[src/rtl/cdb_arbiter.sv]
// Common data bus arbiter: picks up to two result producers per cycle in
// round-robin order and broadcasts their tag/data on two registered CDB lanes.
module cdb_arbiter #(
  parameter int unsigned DATA_W = 32,
  parameter int unsigned NREQ   = 4
) (
  input  logic                   clk,
  input  logic                   reset,
  input  logic                   flush,
  input  logic [NREQ-1:0]        ReqValid,
  input  logic [NREQ*DATA_W-1:0] ReqTag,
  input  logic [NREQ*DATA_W-1:0] ReqData,
  output logic [NREQ-1:0]        ReqGrant,
  output logic                   CDBValid0,
  output logic                   CDBValid1,
  output logic [DATA_W-1:0]      CDBTag0,
  output logic [DATA_W-1:0]      CDBTag1,
  output logic [DATA_W-1:0]      CDBData0,
  output logic [DATA_W-1:0]      CDBData1,
  output logic [15:0]            ConflictCnt
);

  // The 2-bit pointer only covers four requesters.
  localparam int unsigned NumReq = 4;

  logic [1:0]        rr_ptr_q, rr_ptr_d;
  logic              valid0_q, valid0_d, valid1_q, valid1_d;
  logic [DATA_W-1:0] tag0_q, tag0_d, tag1_q, tag1_d;
  logic [DATA_W-1:0] data0_q, data0_d, data1_q, data1_d;
  logic [15:0]       cnt_q, cnt_d;

  logic       win0_found, win1_found;
  logic [1:0] win0_idx, win1_idx;
  logic       conflict;

  // Round-robin scan starting at rr_ptr; first two valid requesters win.
  always_comb begin
    logic [1:0] idx;
    idx        = '0;
    win0_found = 1'b0;
    win1_found = 1'b0;
    win0_idx   = '0;
    win1_idx   = '0;
    for (int k = 0; k < NumReq; k++) begin
      idx = rr_ptr_q + 2'(k);
      if (ReqValid[idx]) begin
        if (!win0_found) begin
          win0_found = 1'b1;
          win0_idx   = idx;
        end else if (!win1_found) begin
          win1_found = 1'b1;
          win1_idx   = idx;
        end
      end
    end
  end

  assign conflict = ($countones(ReqValid) > 2);

  // Grants are combinational and suppressed by reset or flush.
  always_comb begin
    ReqGrant = '0;
    if (!reset && !flush) begin
      if (win0_found) ReqGrant[win0_idx] = 1'b1;
      if (win1_found) ReqGrant[win1_idx] = 1'b1;
    end
  end

  // Next-state: lanes follow winners, idle lanes keep their last tag/data.
  always_comb begin
    rr_ptr_d = rr_ptr_q;
    valid0_d = 1'b0;
    valid1_d = 1'b0;
    tag0_d   = tag0_q;
    tag1_d   = tag1_q;
    data0_d  = data0_q;
    data1_d  = data1_q;
    cnt_d    = cnt_q;
    if (!flush) begin
      if (win0_found) begin
        valid0_d = 1'b1;
        tag0_d   = ReqTag[win0_idx*DATA_W +: DATA_W];
        data0_d  = ReqData[win0_idx*DATA_W +: DATA_W];
        rr_ptr_d = win0_idx + 2'd1;
      end
      if (win1_found) begin
        valid1_d = 1'b1;
        tag1_d   = ReqTag[win1_idx*DATA_W +: DATA_W];
        data1_d  = ReqData[win1_idx*DATA_W +: DATA_W];
        rr_ptr_d = win1_idx + 2'd1;
      end
      if (conflict && (cnt_q != 16'hFFFF)) cnt_d = cnt_q + 16'd1;
    end
  end

  // State registers with synchronous reset.
  always_ff @(posedge clk) begin
    if (reset) begin
      rr_ptr_q <= '0;
      valid0_q <= 1'b0;
      valid1_q <= 1'b0;
      tag0_q   <= '0;
      tag1_q   <= '0;
      data0_q  <= '0;
      data1_q  <= '0;
      cnt_q    <= '0;
    end else begin
      rr_ptr_q <= rr_ptr_d;
      valid0_q <= valid0_d;
      valid1_q <= valid1_d;
      tag0_q   <= tag0_d;
      tag1_q   <= tag1_d;
      data0_q  <= data0_d;
      data1_q  <= data1_d;
      cnt_q    <= cnt_d;
    end
  end

  assign CDBValid0   = valid0_q;
  assign CDBValid1   = valid1_q;
  assign CDBTag0     = tag0_q;
  assign CDBTag1     = tag1_q;
  assign CDBData0    = data0_q;
  assign CDBData1    = data1_q;
  assign ConflictCnt = cnt_q;

endmodule

[config.mk]
export PLATFORM = asap7
export DESIGN_NAME = cdb_arbiter
export DESIGN_NICKNAME = d
export VERILOG_FILES = /design/src/rtl/cdb_arbiter.sv
export SDC_FILE = /design/constraint.sdc
export NUM_CORES = 1
export LEC_CHECK = 0
export BUFFER_PORTS_ARGS = -buffer_cell BUFx2_ASAP7_75t_R
export CORE_ASPECT_RATIO = 0.9
export CORE_MARGIN = 1.5
export CORE_UTILIZATION = 45
export CORNER = WC
export DETAILED_ROUTE_END_ITERATION = 6
export GPL_ROUTABILITY_DRIVEN = 0
export GPL_TIMING_DRIVEN = 0
export PLACE_DENSITY_LB_ADDON = 0.15
export SYNTH_ARGS = -nofsm -noshare
export SYNTH_HDL_FRONTEND = slang
export SYNTH_SLANG_ARGS = --single-unit
[constraint.sdc]
# times in ps, capacitances in fF
create_clock -name clk -period 680 [get_ports clk]
set_input_delay 34 -clock clk [delete_from_list [all_inputs] [get_ports clk]]
set_output_delay 34 -clock clk [all_outputs]
set_load 0.5 [all_outputs]
==> qor.csv, run 1 <==
stage,metric,value,unit
outcome,status,"finished, final reports clean",
setup_path,Worst Path Required,646,ps
global_routing,total track usage,0.1533,
final_layout,Final Instance Count excl. Fillers,2418,
power,Comb pwr share,0.438,
power,clock network power share,0.278,
routing,DRC violations left,0,
final_layout,# diodes,0,
setup_path,crit-path most repeated cell,BUFx3,
routing,DRT iter0 DRCs,356,
global_routing,vias in the first global route,16760,
floorplan,Die X,23.58,um
final_layout,fin nets,2534,
logic_synthesis,Yosys top cell area share,0.2516,
timing,Slew @ Worst Pin,141.9,ps
power,internal power,0.5827,mW
routing,ANT nets after route,0,
setup_path,CP Max Fanout,10,
setup_path,worst r2r path cells,13,
global_routing,total grt overflow,0,
power,share of power burned in registers,0.284,
clock_tree,clk slew on worst S/H paths,25,ps
timing,final hold violations,0,
run,max cap viols,0,
logic_synthesis,synth top area cells,"DFFHQNx1, AOI211x1, OA211x2",
logic_synthesis,Yosys reg bits,148,
power,Sw Ratio,0.3180,
logic_synthesis,Synth area leader,DFFHQNx1,
timing,Layout Skew,7.606,ps
setup_path,Worst setup EP type,output pin,
logic_synthesis,sequential fraction of the synthesis area,0.2516,
worst_hold_path,worst hold path depth,5,
floorplan,std cell rows,68,
setup_path,reg2reg start,rr_ptr_q[0]$_SDFFE_PP0P_,
clock_tree,clock sinks,148,
setup_path,"Largest stage delay, worst path",92,ps
setup_path,Setup CP Type,reg -> out,
logic_synthesis,synthesized area,171.5,um^2
routing,vias per cell,7.655,
floorplan,total core area,376.7,um^2
timing,normalized max-slew margin,0.5566,
final_layout,Final Cell Area,247.8,um^2
floorplan,Ports,413,
setup_path,CP arrival,623,ps
clock_tree,clk buf depth,2,
final_layout,fillcell total,2081,
setup_path,crit start category,flop,
clock_tree,TritonCTS clock tree,built,
routing,Detailed Routing Iterations Pass 1,4,
power,maximum vdd drop,1.715,mV
power,power density over cell area,3467,mW/mm^2
logic_synthesis,top_reg_cell synth,DFFHQNx1,
routing,via count,18510,
timing,Max Freq,1523,MHz
logic_synthesis,Ys Warns,1,
power,switching pwr,0.2732,mW
place,dpl ws,123.1,ps
clock_tree,Root Buffer,BUFx4,
final_layout,fraction of layout cells with a size suffix above 1,0.6047,
final_layout,"most common cell after layout, fill and taps aside",BUFx2,
logic_synthesis,syn_nets,1611,
global_routing,global-route wire length before repair,9619,um
setup_path,"setup slack, reg-to-reg",49,ps
final_layout,Post-Route Utilization,0.6579,
routing,Post-Route WL,6792,um
worst_hold_path,origin of the worst min-delay path,ReqData[104],
place,# port buffers,411,
setup_path,CP max stage cell,DFFHQNx1,
clock_tree,Clock Latency Late Sink,132,ps
place,detailed placement HPWL,4799,um
timing,Final Cycle Share,0.9658,
logic_synthesis,synth unique cells,39,
timing,final worst slack,23.28,ps
setup_path,FF-to-FF End,CDBData1[14]$_SDFFE_PP0P_,
power,Lkg Pwr,3248,nW
floorplan,Die H,21.52,um
timing,fin crit period,656.7,ps
logic_synthesis,synthesized instance count,1348,
floorplan,initial core utilization,0.4552,
global_routing,largest net degree at the start of global routing,17,
logic_synthesis,"FFs w/ async S/R, synth",0,
worst_hold_path,Min-Delay Endpoint,CDBData1[8]$_SDFFE_PP0P_,
timing,unrepaired setup endpoints after global routing,false,
routing,Wirelength per Cell,2.809,um
final_layout,synth-to-layout area growth,44.51,%
timing,final setup fails,0,
clock_tree,TritonCTS Buffers,17,
setup_path,"critical path, cell by cell",BUFx12f > AND2x4 > OA211x2 > OAI21x1 > AND3x1 > BUFx3 > BUFx3 > AO21x1 > AND2x2 > BUFx2,
timing,max-slew violations,0,
logic_synthesis,synthesized area per cell,0.1272,um^2
place,Cells after DPL,1895,
floorplan,Die ar.,507.4,um^2
final_layout,most frequent cells in the layout,"BUFx2, INVx1, DFFHQNx1, AO21x1, NAND2x1",
clock_tree,H-tree Lvls,4,
place,placed cell area,205.4,um^2
timing,setup TNS,0,ps
worst_hold_path,Hold Crit Class,in -> reg,
logic make-up after synthesis:
| kind of cell | synth area share |
|---|---|
| xor gates and xnor gates | 0.006546 |
| DFF | 0.2516 |
| buffers and inverters | 0.1704 |
| AOI/OAI and AO/OA | 0.4232 |
| adders and majority gates | 0.0007651 |
| and+or+nand+nor | 0.1475 |
synthesized netlist by cell type (3+ instances only):
master / count
NOR2x1: 8
AND4x1: 67
BUFx3: 13
AOI211x1: 130
BUFx12f: 8
OA211x2: 131
AO222x2: 64
XNOR2x2: 7
AO21x1: 139
AND2x2: 16
BUFx6f: 66
BUFx5: 3
NAND2x1: 136
OR5x1: 3
AOI21x1: 70
DFFHQNx1: 148
OAI21x1: 10
OR3x1: 11
OR4x1: 10
BUFx2: 117
BUFx4f: 6
OR2x2: 4
INVx1: 153
AND3x1: 8
flip-flops by register name (all words and copies together), names as in the netlist:
signal	flops
CDBData0	32
CDBData1	32
CDBTag0	32
CDBTag1	32
ConflictCnt	16
rr_ptr_q	2
CDBValid0	1
CDBValid1	1
critical path, delay by kind of cell (launching register included):
family	cells	cell delay [ps]
simple gates	3	110
buf+inv	4	159
compound gates	3	125
flops	1	92
power by group through the flow:
stage / sequential (mW) / clock, mW / combinational (mW)
after floorplan: 0.248 / 0 / 0.227
after global placement: 0.250 / 0 / 0.314
after detailed placement: 0.250 / 0 / 0.316
after CTS: 0.244 / 0.239 / 0.359
after global routing: 0.245 / 0.245 / 0.389
final: 0.244 / 0.239 / 0.376
stage by stage:
stage          total power [mW]  hold WS, ps
2_1_floorplan            0.4748        53.42
3_3_place_gp             0.5637        82.63
3_5_place_dp             0.5655        83.63
4_1_cts                  0.8407       -29.41
5_1_grt                  0.8797      -0.3115
6_report                 0.8592        2.586
area by class of cell:
| cell class | count | area (um^2) | area share |
|---|---|---|---|
| Buffer | 211 | 22.37 | 0.09024 |
| Clock buffer | 28 | 6.255 | 0.02524 |
| Clock inverter | 2 | 0.1458 | 0.0005883 |
| Inverter | 154 | 6.780 | 0.02735 |
| Multi-Input combinational cell | 833 | 99.13 | 0.4000 |
| Sequential cell | 148 | 43.16 | 0.1741 |
| Tap cell | 136 | 3.966 | 0.01600 |
| Timing Repair Buffer | 906 | 66.05 | 0.2665 |
worst max path at each step:
| stage | slack, ps | cells past startpoint | to | start |
|---|---|---|---|---|
| 6_report | 23 | 10 | ReqGrant[2] | rr_ptr_q[0]$_SDFFE_PP0P_ |
| 5_1_grt | 1 | 10 | ReqGrant[2] | rr_ptr_q[0]$_SDFFE_PP0P_ |
| 4_1_cts | 8 | 10 | ReqGrant[2] | rr_ptr_q[0]$_SDFFE_PP0P_ |
| 3_5_place_dp | 123 | 10 | CDBData0[12]$_SDFFE_PP0P_ | rr_ptr_q[1]$_SDFFE_PP0P_ |
| 3_3_place_gp | 127 | 10 | CDBData0[13]$_SDFFE_PP0P_ | rr_ptr_q[1]$_SDFFE_PP0P_ |
| 2_1_floorplan | 185 | 10 | CDBData0[10]$_SDFFE_PP0P_ | rr_ptr_q[0]$_SDFFE_PP0P_ |
routing by layer:
metal  global-route usage  wire length (um)  vias up
M5                0.06470               473       14
M7                      0                 3        -
M3                 0.3000              3118     1683
M2                 0.3276              2288     9652
M6                      0                 6        6
M4                0.05846               901      415
M1                      -                 -     6739
timing repair:
| item | CTS | global route |
|---|---|---|
| hold buffers | 388 | 107 |
| gates resized for setup | 0 | 3 |
| setup buffers | 0 | 0 |
| setup endpoints to repair | 0 | 3 |
| endpoints found under the hold margin | 66 | 30 |
No activity file was read; power rests on OpenSTA's default activity.
==> inputs of run 2 (changes only) <==
==> constraint.sdc (replaced) <==
# times in ps, capacitances in fF
create_clock -name clk -period 680 [get_ports clk]
set_input_delay 68 -clock clk [delete_from_list [all_inputs] [get_ports clk]]
set_output_delay 68 -clock clk [all_outputs]
set_load 0.5 [all_outputs]
==> run 2 against run 1 <==
Against the previous run:
- first-iteration DRC count down 1.7%
- critical path depth down 1
- die area unchanged
- utilization down 6.1 points
- sequential share of layout area up 1.8 points
- fmax up 0.36%
- count of clock-buffer cells in the layout unchanged
- clock skew down 0.25 ps
- design area down 9.2%
- critical endpoint unchanged
- largest cell class unchanged
==> qor.csv, run 2 (same netlist as run 1, synthesis figures left out) <==
stage,metric,value,unit,change
floorplan,Die H,21.52,um,unchanged
timing,max-slew violations,0,,unchanged
timing,Slew @ Worst Pin,104.5,ps,was 141.9 ps
setup_path,"setup slack, reg-to-reg",97,ps,was 49 ps
place,detailed placement HPWL,4799,um,unchanged
routing,ANT nets after route,0,,unchanged
power,Comb pwr share,0.415,,was 0.438
global_routing,largest net degree at the start of global routing,18,,was 17
power,share of power burned in registers,0.296,,was 0.284
setup_path,Worst setup EP type,output pin,,unchanged
timing,fin crit period,654.4,ps,was 656.7 ps
place,Cells after DPL,1895,,unchanged
final_layout,Final Cell Area,225.0,um^2,was 247.8 um^2
final_layout,fillcell total,2195,,was 2081
setup_path,CP max stage cell,DFFHQNx1,,unchanged
routing,M2 wire length,2219,um,was 2288 um
timing,final setup fails,0,,unchanged
final_layout,most frequent cells in the layout,"BUFx2, INVx1, DFFHQNx1, AO21x1, NAND2x1",,unchanged
clock_tree,clk buf depth,2,,unchanged
routing,via count,16910,,was 18510
place,placed cell area,205.4,um^2,unchanged
routing,DR WL M4,834,um,was 901 um
final_layout,"most common cell after layout, fill and taps aside",BUFx2,,unchanged
power,clock network power share,0.289,,was 0.278
floorplan,Die ar.,507.4,um^2,unchanged
timing,Max Freq,1528,MHz,was 1523 MHz
floorplan,Ports,413,,unchanged
routing,M3 WL,2833,um,was 3118 um
setup_path,worst r2r path cells,11,,was 13
setup_path,Critical path origin,rr_ptr_q[0]$_SDFFE_PP0P_,,unchanged
timing,normalized max-slew margin,0.6735,,was 0.5566
setup_path,CP Max Fanout,10,,unchanged
timing,final hold violations,0,,unchanged
setup_path,crit start category,flop,,unchanged
place,# port buffers,411,,unchanged
setup_path,"Largest stage delay, worst path",81,ps,was 92 ps
clock_tree,TritonCTS clock tree,built,,unchanged
outcome,status,"finished, final reports clean",,unchanged
global_routing,vias in the first global route,15590,,was 16760
setup_path,reg2reg start,rr_ptr_q[0]$_SDFFE_PP0P_,,unchanged
clock_tree,H-tree Lvls,4,,unchanged
setup_path,"critical path, cell by cell",BUFx12 > NAND2x2 > OA211x2 > OAI21x1 > AND2x2 > BUFx2 > AO21x1 > AND2x2 > BUFx2,,was BUFx12f > AND2x4 > OA211x2 > OAI21x1 > AND3x1 > BUFx3 > BUFx3 > AO21x1 > AND2x2 > BUFx2
place,dpl ws,100.6,ps,was 123.1 ps
timing,Layout Skew,7.355,ps,was 7.606 ps
routing,Post-Route WL,6379,um,was 6792 um
global_routing,global-route wire length before repair,9111,um,was 9619 um
clock_tree,Clock Latency Late Sink,131,ps,was 132 ps
clock_tree,clk slew on worst S/H paths,25,ps,about the same
setup_path,FF-to-FF End,CDBData1[19]$_SDFFE_PP0P_,,was CDBData1[14]$_SDFFE_PP0P_
power,maximum vdd drop,1.706,mV,was 1.715 mV
routing,Wirelength per Cell,3.041,um,was 2.809 um
final_layout,area of the multi-input gates,99.25,um^2,was 99.13 um^2
final_layout,fin nets,2214,,was 2534
routing,DRC violations left,0,,unchanged
power,Sw Ratio,0.3172,,was 0.3180
power,switching pwr,0.2608,mW,was 0.2732 mW
global_routing,total grt overflow,0,,unchanged
clock_tree,TritonCTS Buffers,17,,unchanged
final_layout,synth-to-layout area growth,31.17,%,was 44.51%
worst_hold_path,Hold Crit Class,in -> reg,,unchanged
clock_tree,clock sinks,148,,unchanged
floorplan,Die X,23.58,um,unchanged
timing,setup TNS,0,ps,unchanged
floorplan,initial core utilization,0.4552,,unchanged
timing,Final Cycle Share,0.9623,,was 0.9658
setup_path,Worst Path Required,612,ps,was 646 ps
routing,Detailed Routing Iterations Pass 1,5,,was 4
floorplan,total core area,376.7,um^2,unchanged
power,Lkg Pwr,2879,nW,was 3248 nW
timing,final worst slack,25.65,ps,was 23.28 ps
run,max cap viols,0,,unchanged
power,internal power,0.5586,mW,was 0.5827 mW
routing,vias per cell,8.062,,was 7.655
global_routing,total track usage,0.1462,,was 0.1533
final_layout,# diodes,0,,unchanged
timing,unrepaired setup endpoints after global routing,false,,unchanged
setup_path,Worst setup endpoint,ReqGrant[2],,unchanged
final_layout,Final Instance Count excl. Fillers,2098,,was 2418
final_layout,fraction of layout cells with a size suffix above 1,0.5403,,was 0.6047
floorplan,std cell rows,68,,unchanged
power,power density over cell area,3655,mW/mm^2,was 3467 mW/mm^2
setup_path,CP arrival,586,ps,was 623 ps
setup_path,Setup CP Type,reg -> out,,unchanged
final_layout,Register Area,43.16,um^2,unchanged
clock_tree,Root Buffer,BUFx4,,unchanged
routing,DRT iter0 DRCs,350,,was 356
[run 2: cell types whose count changed in the layout (fill, tap and decap cells not counted), sizes merged]
cell and change:
BUF -320
[run 2: metal layers]
metal,vias up,GRT usage,share of wire
M1,6099,-,-
M2,8929,0.3161,0.35
M3,1507,0.2784,0.44
M4,373,0.05755,0.13
M5,6,0.06605,0.076
M6,0,0,0.00078
M7,-,0,0
[run 2: repair_timing]
| item | 4_1_cts | 5_1_grt |
|---|---|---|
| gates resized for setup | 2 | 10 |
| hold buffers | 170 | 1 |
| setup buffers | 0 | 6 |
| endpoints found under the setup margin | 3 | 4 |
| endpoints found under the hold margin | 65 | 1 |
| pin swaps | 0 | 3 |
[run 2: how the worst min path moves through the flow]
stage	start	end	slack, ps	cells past startpoint
floorplan	ConflictCnt[15]$_SDFFE_PP0P_	ConflictCnt[14]$_SDFFE_PP0P_	80	1
global placement	ConflictCnt[15]$_SDFFE_PP0P_	ConflictCnt[14]$_SDFFE_PP0P_	83	1
detailed placement	ConflictCnt[15]$_SDFFE_PP0P_	ConflictCnt[14]$_SDFFE_PP0P_	84	1
CTS	ReqTag[33]	CDBTag1[1]$_SDFFE_PP0P_	2	4
global route	ReqTag[104]	CDBTag1[8]$_SDFFE_PP0P_	0.6	4
finish	ReqData[25]	CDBData1[25]$_SDFFE_PP0P_	7	4
[run 2: cell type report]
class | count | share of cell area
clock inverters | 2 | 0.0006481
flip-flops and latches | 148 | 0.1918
clock buffers | 28 | 0.02780
well taps | 136 | 0.01763
repair buffers | 588 | 0.1905
multi-input cells | 833 | 0.4412
plain buffers | 209 | 0.1003
inverters | 154 | 0.03014
[run 2: power by group through the flow]
| stage | clock network (mW) | logic (mW) | registers, mW |
|---|---|---|---|
| 2_1_floorplan | 0 | 0.227 | 0.248 |
| 4_1_cts | 0.239 | 0.335 | 0.244 |
| 6_report | 0.238 | 0.341 | 0.244 |
| 3_3_place_gp | 0 | 0.314 | 0.250 |
| 3_5_place_dp | 0 | 0.316 | 0.250 |
| 5_1_grt | 0.245 | 0.354 | 0.245 |
[run 2: critical path, delay by kind of cell, from the launching register on]
kind / cells / cell delay, ps
AOI/OAI and AO/OA: 3 / 148
buffers and inverters: 3 / 126
DFF: 1 / 81
and+or+nand+nor: 3 / 97
[run 2: metrics by stage]
step             util  hold slack (ps)  power [mW]
6_report       0.5971            6.526      0.8223
2_1_floorplan       -            80.06      0.4748
3_3_place_gp   0.5453            82.63      0.5637
5_1_grt        0.5971           0.6016      0.8436
3_5_place_dp   0.5453            83.63      0.5655
4_1_cts        0.5949            1.517      0.8174
==> inputs of run 3 (changes only) <==
--- a/config.mk
+++ b/config.mk
@@ -5,6 +5,7 @@
 export SDC_FILE = /design/constraint.sdc
 export NUM_CORES = 1
 export LEC_CHECK = 0
+export ABC_AREA = 1
 export BUFFER_PORTS_ARGS = -buffer_cell BUFx2_ASAP7_75t_R
 export CORE_ASPECT_RATIO = 0.9
 export CORE_MARGIN = 1.5
==> run 3 against run 2 <==
Against the previous run:
- the flow now finishes with violations (setup timing)
- flip-flop and latch count unchanged
- setup slack got worse by 88 ps
- non-clock buffer count decreased by 164
- fmax decreased by 12%
- via count increased by 11%
- hold slack improved by 1.7 ps
- largest cell class unchanged
- wire length increased by 16%
- global-route usage increased by 0.55 points
- first-iteration DRC count decreased by 20%
- utilization decreased by 2.6 points
- clock skew increased by 0.80 ps
==> qor.csv, run 3 <==
stage,metric,value,unit,change
outcome,status,"complete, but fails checks",,"was finished, final reports clean"
outcome,failing checks,setup timing,,
place,dpl ws,-84.03,ps,was 100.6 ps
logic_synthesis,Yosys top cell area share,0.2180,,was 0.2516
setup_path,Worst setup endpoint,ReqGrant[1],,was ReqGrant[2]
final_layout,fin nets,2543,,was 2214
logic_synthesis,sequential fraction of the synthesis area,0.2180,,was 0.2516
floorplan,initial core utilization,0.4547,,was 0.4552
final_layout,Final Instance Count excl. Fillers,2438,,was 2098
floorplan,Die ar.,574.9,um^2,was 507.4 um^2
logic_synthesis,Ys Warns,1,,unchanged
setup_path,worst r2r path cells,17,,was 11
timing,final setup fails,50,,was 0
clock_tree,Root Buffer,BUFx8,,was BUFx4
routing,Wirelength per Cell,3.044,um,was 3.041 um
timing,normalized max-slew margin,0.5887,,was 0.6735
logic_synthesis,synthesized instance count,1778,,was 1348
setup_path,Worst setup EP type,output pin,,unchanged
timing,Max Freq,1347,MHz,was 1528 MHz
routing,DRT iter0 DRCs,280,,was 350
global_routing,total track usage,0.1517,,was 0.1462
logic_synthesis,largest family of logic cells by synthesized area,compound AO/OA/AOI/OAI gates,,unchanged
logic_synthesis,Compound-Gate Fraction of Synth Area,0.3672,,was 0.4232
logic_synthesis,top_reg_cell synth,DFFHQNx1,,unchanged
timing,final worst slack,-62.59,ps,was 25.65 ps
routing,via count,18710,,was 16910
logic_synthesis,synthesized area per cell,0.1113,um^2,was 0.1272 um^2
final_layout,synth-to-layout area growth,25.71,%,was 31.17%
floorplan,Ports,413,,unchanged
setup_path,CP arrival,675,ps,was 586 ps
setup_path,crit start category,flop,,unchanged
timing,fin crit period,742.6,ps,was 654.4 ps
clock_tree,clk slew on worst S/H paths,19,ps,was 25 ps
logic_synthesis,Simple-Gate Fraction of Synth Area,0.2986,,was 0.1475
timing,Slew @ Worst Pin,131.6,ps,was 104.5 ps
logic_synthesis,syn_nets,2041,,was 1611
routing,Post-Route WL,7422,um,was 6379 um
setup_path,CP Max Fanout,6,,was 10
global_routing,largest net degree at the start of global routing,17,,was 18
clock_tree,Clock Latency Late Sink,118,ps,was 131 ps
timing,max-slew violations,0,,unchanged
setup_path,FF-to-FF End,CDBTag1[16]$_SDFFE_PP0P_,,was CDBData1[19]$_SDFFE_PP0P_
setup_path,Worst Path Required,612,ps,about the same
logic_synthesis,commonest cells in the synthesized netlist,"AOI21x1, NAND2x1, INVx1",,"was INVx1, DFFHQNx1, AO21x1"
timing,final hold violations,0,,unchanged
logic_synthesis,area share of fa/ha/maj cells after synthesis,0,,was 0.0007651
floorplan,total core area,435.3,um^2,was 376.7 um^2
place,detailed placement HPWL,5754,um,was 4799 um
worst_hold_path,Hold Crit Class,in -> reg,,unchanged
routing,Detailed Routing Iterations Pass 1,4,,was 5
setup_path,Setup CP Type,reg -> out,,unchanged
clock_tree,H-tree Lvls,4,,unchanged
floorplan,Die H,22.90,um,was 21.52 um
global_routing,global-route wire length before repair,10560,um,was 9111 um
final_layout,most frequent cells in the layout,"BUFx2, AOI21x1, NAND2x1, INVx1, OAI21x1",,"was BUFx2, INVx1, DFFHQNx1, AO21x1, NAND2x1"
place,Cells after DPL,2335,,was 1895
logic_synthesis,Synth area leader,DFFHQNx1,,unchanged
logic_synthesis,"FFs w/ async S/R, synth",0,,unchanged
setup_path,Critical path origin,rr_ptr_q[0]$_SDFFE_PP0P_,,unchanged
timing,WHS,8.199,ps,was 6.526 ps
global_routing,total grt overflow,0,,unchanged
routing,vias per cell,7.674,,was 8.062
logic_synthesis,synth top area cells,"DFFHQNx1, AOI21x1, NAND2x1",,"was DFFHQNx1, AOI211x1, OA211x2"
floorplan,Die X,25.11,um,was 23.58 um
setup_path,"setup slack, reg-to-reg",-19,ps,was 97 ps
logic_synthesis,XOR/XNOR Fraction of Synth Area,0.004125,,was 0.006546
place,# port buffers,411,,unchanged
timing,Final Cycle Share,1.092,,was 0.9623
setup_path,reg2reg start,rr_ptr_q[0]$_SDFFE_PP0P_,,unchanged
clock_tree,clk buf depth,2,,unchanged
clock_tree,TritonCTS clock tree,built,,unchanged
logic_synthesis,synth unique cells,33,,was 39
timing,Layout Skew,8.150,ps,was 7.355 ps
timing,unrepaired setup endpoints after global routing,true,,was false
final_layout,fraction of layout cells with a size suffix above 1,0.3298,,was 0.5403
logic_synthesis,synthesized area,197.9,um^2,was 171.5 um^2
final_layout,"most common cell after layout, fill and taps aside",BUFx2,,unchanged
final_layout,# diodes,0,,unchanged
clock_tree,clock sinks,148,,unchanged
logic_synthesis,top-count cell post-synth,AOI21x1,,was INVx1
routing,DRC violations left,0,,unchanged
routing,ANT nets after route,0,,unchanged
global_routing,vias in the first global route,17060,,was 15590
logic_synthesis,Yosys reg bits,148,,unchanged
final_layout,Post-Route Utilization,0.5716,,was 0.5971
clock_tree,TritonCTS Buffers,17,,unchanged
floorplan,std cell rows,73,,was 68
run,max cap viols,0,,unchanged
==> run 3: cell types whose count changed in the layout (fill, tap and decap cells not counted), sizes merged, moves of 129 or more <==
| cell | previous run | this run |
|---|---|---|
| AOI211 | 130 | 1 |
| NOR2 | 8 | 150 |
| AOI21 | 70 | 345 |
| BUF | 825 | 658 |
| OAI21 | 10 | 165 |
| OA211 | 131 | 1 |
==> run 3: critical path: stages (launching register included) <==
cell and delay [ps]:
DFFHQNx1 82, BUFx6f 41, BUFx12f 30, XNOR2x1 41
NOR2x1 34, NOR2x2 42, NAND3x2 41, NAND2x1 21
OAI21x1 44, BUFx3 45, INVx2 13, BUFx6f 26
AO21x1 32, AND2x2 30, BUFx3 27
==> run 3: metal layers <==
metal	wire length, um	share of wire	global-route usage	vias to the layer above
M5	443	0.060	0.05638	2
M3	3306	0.45	0.2883	1497
M6	7	0.00094	0.001375	0
M2	2721	0.37	0.3391	10080
M1	-	-	-	6817
M4	943	0.13	0.05922	314
M7	0	0	0	-
==> run 3: cell families after synthesis <==
| family | count (synthesis) |
|---|---|
| compound gates | 657 |
| simple gates | 598 |
| buf+inv | 370 |
| flops | 148 |
| xor+xnor | 5 |
==> run 3: cell type report <==
cell class                      count  area (um^2)
Timing Repair Buffer              486        35.76
Clock buffer                       25        6.459
Tap cell                          146        4.257
Fill cell                        2580        186.5
Inverter                          220        9.812
Sequential cell                   148        43.16
Clock inverter                      6       0.4666
Buffer                            147        15.66
Multi-Input combinational cell   1260        133.3
==> run 3: repair_timing <==
action	4_1_cts	5_1_grt
resized for setup	78	73
setup buffers	36	17
pin swaps	20	22
gates cloned	1	0
endpoints found under the hold margin	22	0
setup endpoints to repair	130	132
hold buffers	22	0
==> run 3: how the worst min path moves through the flow <==
stage	from	depth (start not counted)	slack (ps)	end
finish	ReqTag[104]	4	8	CDBTag1[8]$_SDFFE_PP0P_
global route	ReqTag[104]	4	3	CDBTag1[8]$_SDFFE_PP0P_
CTS	ReqData[101]	4	0.2	CDBData1[5]$_SDFFE_PP0P_
detailed placement	ConflictCnt[4]$_SDFFE_PP0P_	1	80	ConflictCnt[4]$_SDFFE_PP0P_
global placement	ConflictCnt[4]$_SDFFE_PP0P_	1	78	ConflictCnt[4]$_SDFFE_PP0P_
floorplan	ConflictCnt[4]$_SDFFE_PP0P_	1	76	ConflictCnt[4]$_SDFFE_PP0P_
==> run 3: per-stage QoR <==
stage / TNS (ps) / instance area (um^2)
2_1_floorplan: 0 / 197.9
3_5_place_dp: -1601 / 232.2
3_3_place_gp: -726.5 / 232.2
6_report: -685.8 / 248.8
4_1_cts: -258.3 / 245.9
5_1_grt: -2133 / 248.8
Power of run 3 is left out: the tool's default activity adds up to more than one toggle a clock period on the data nets, which glitch-free logic cannot reach.
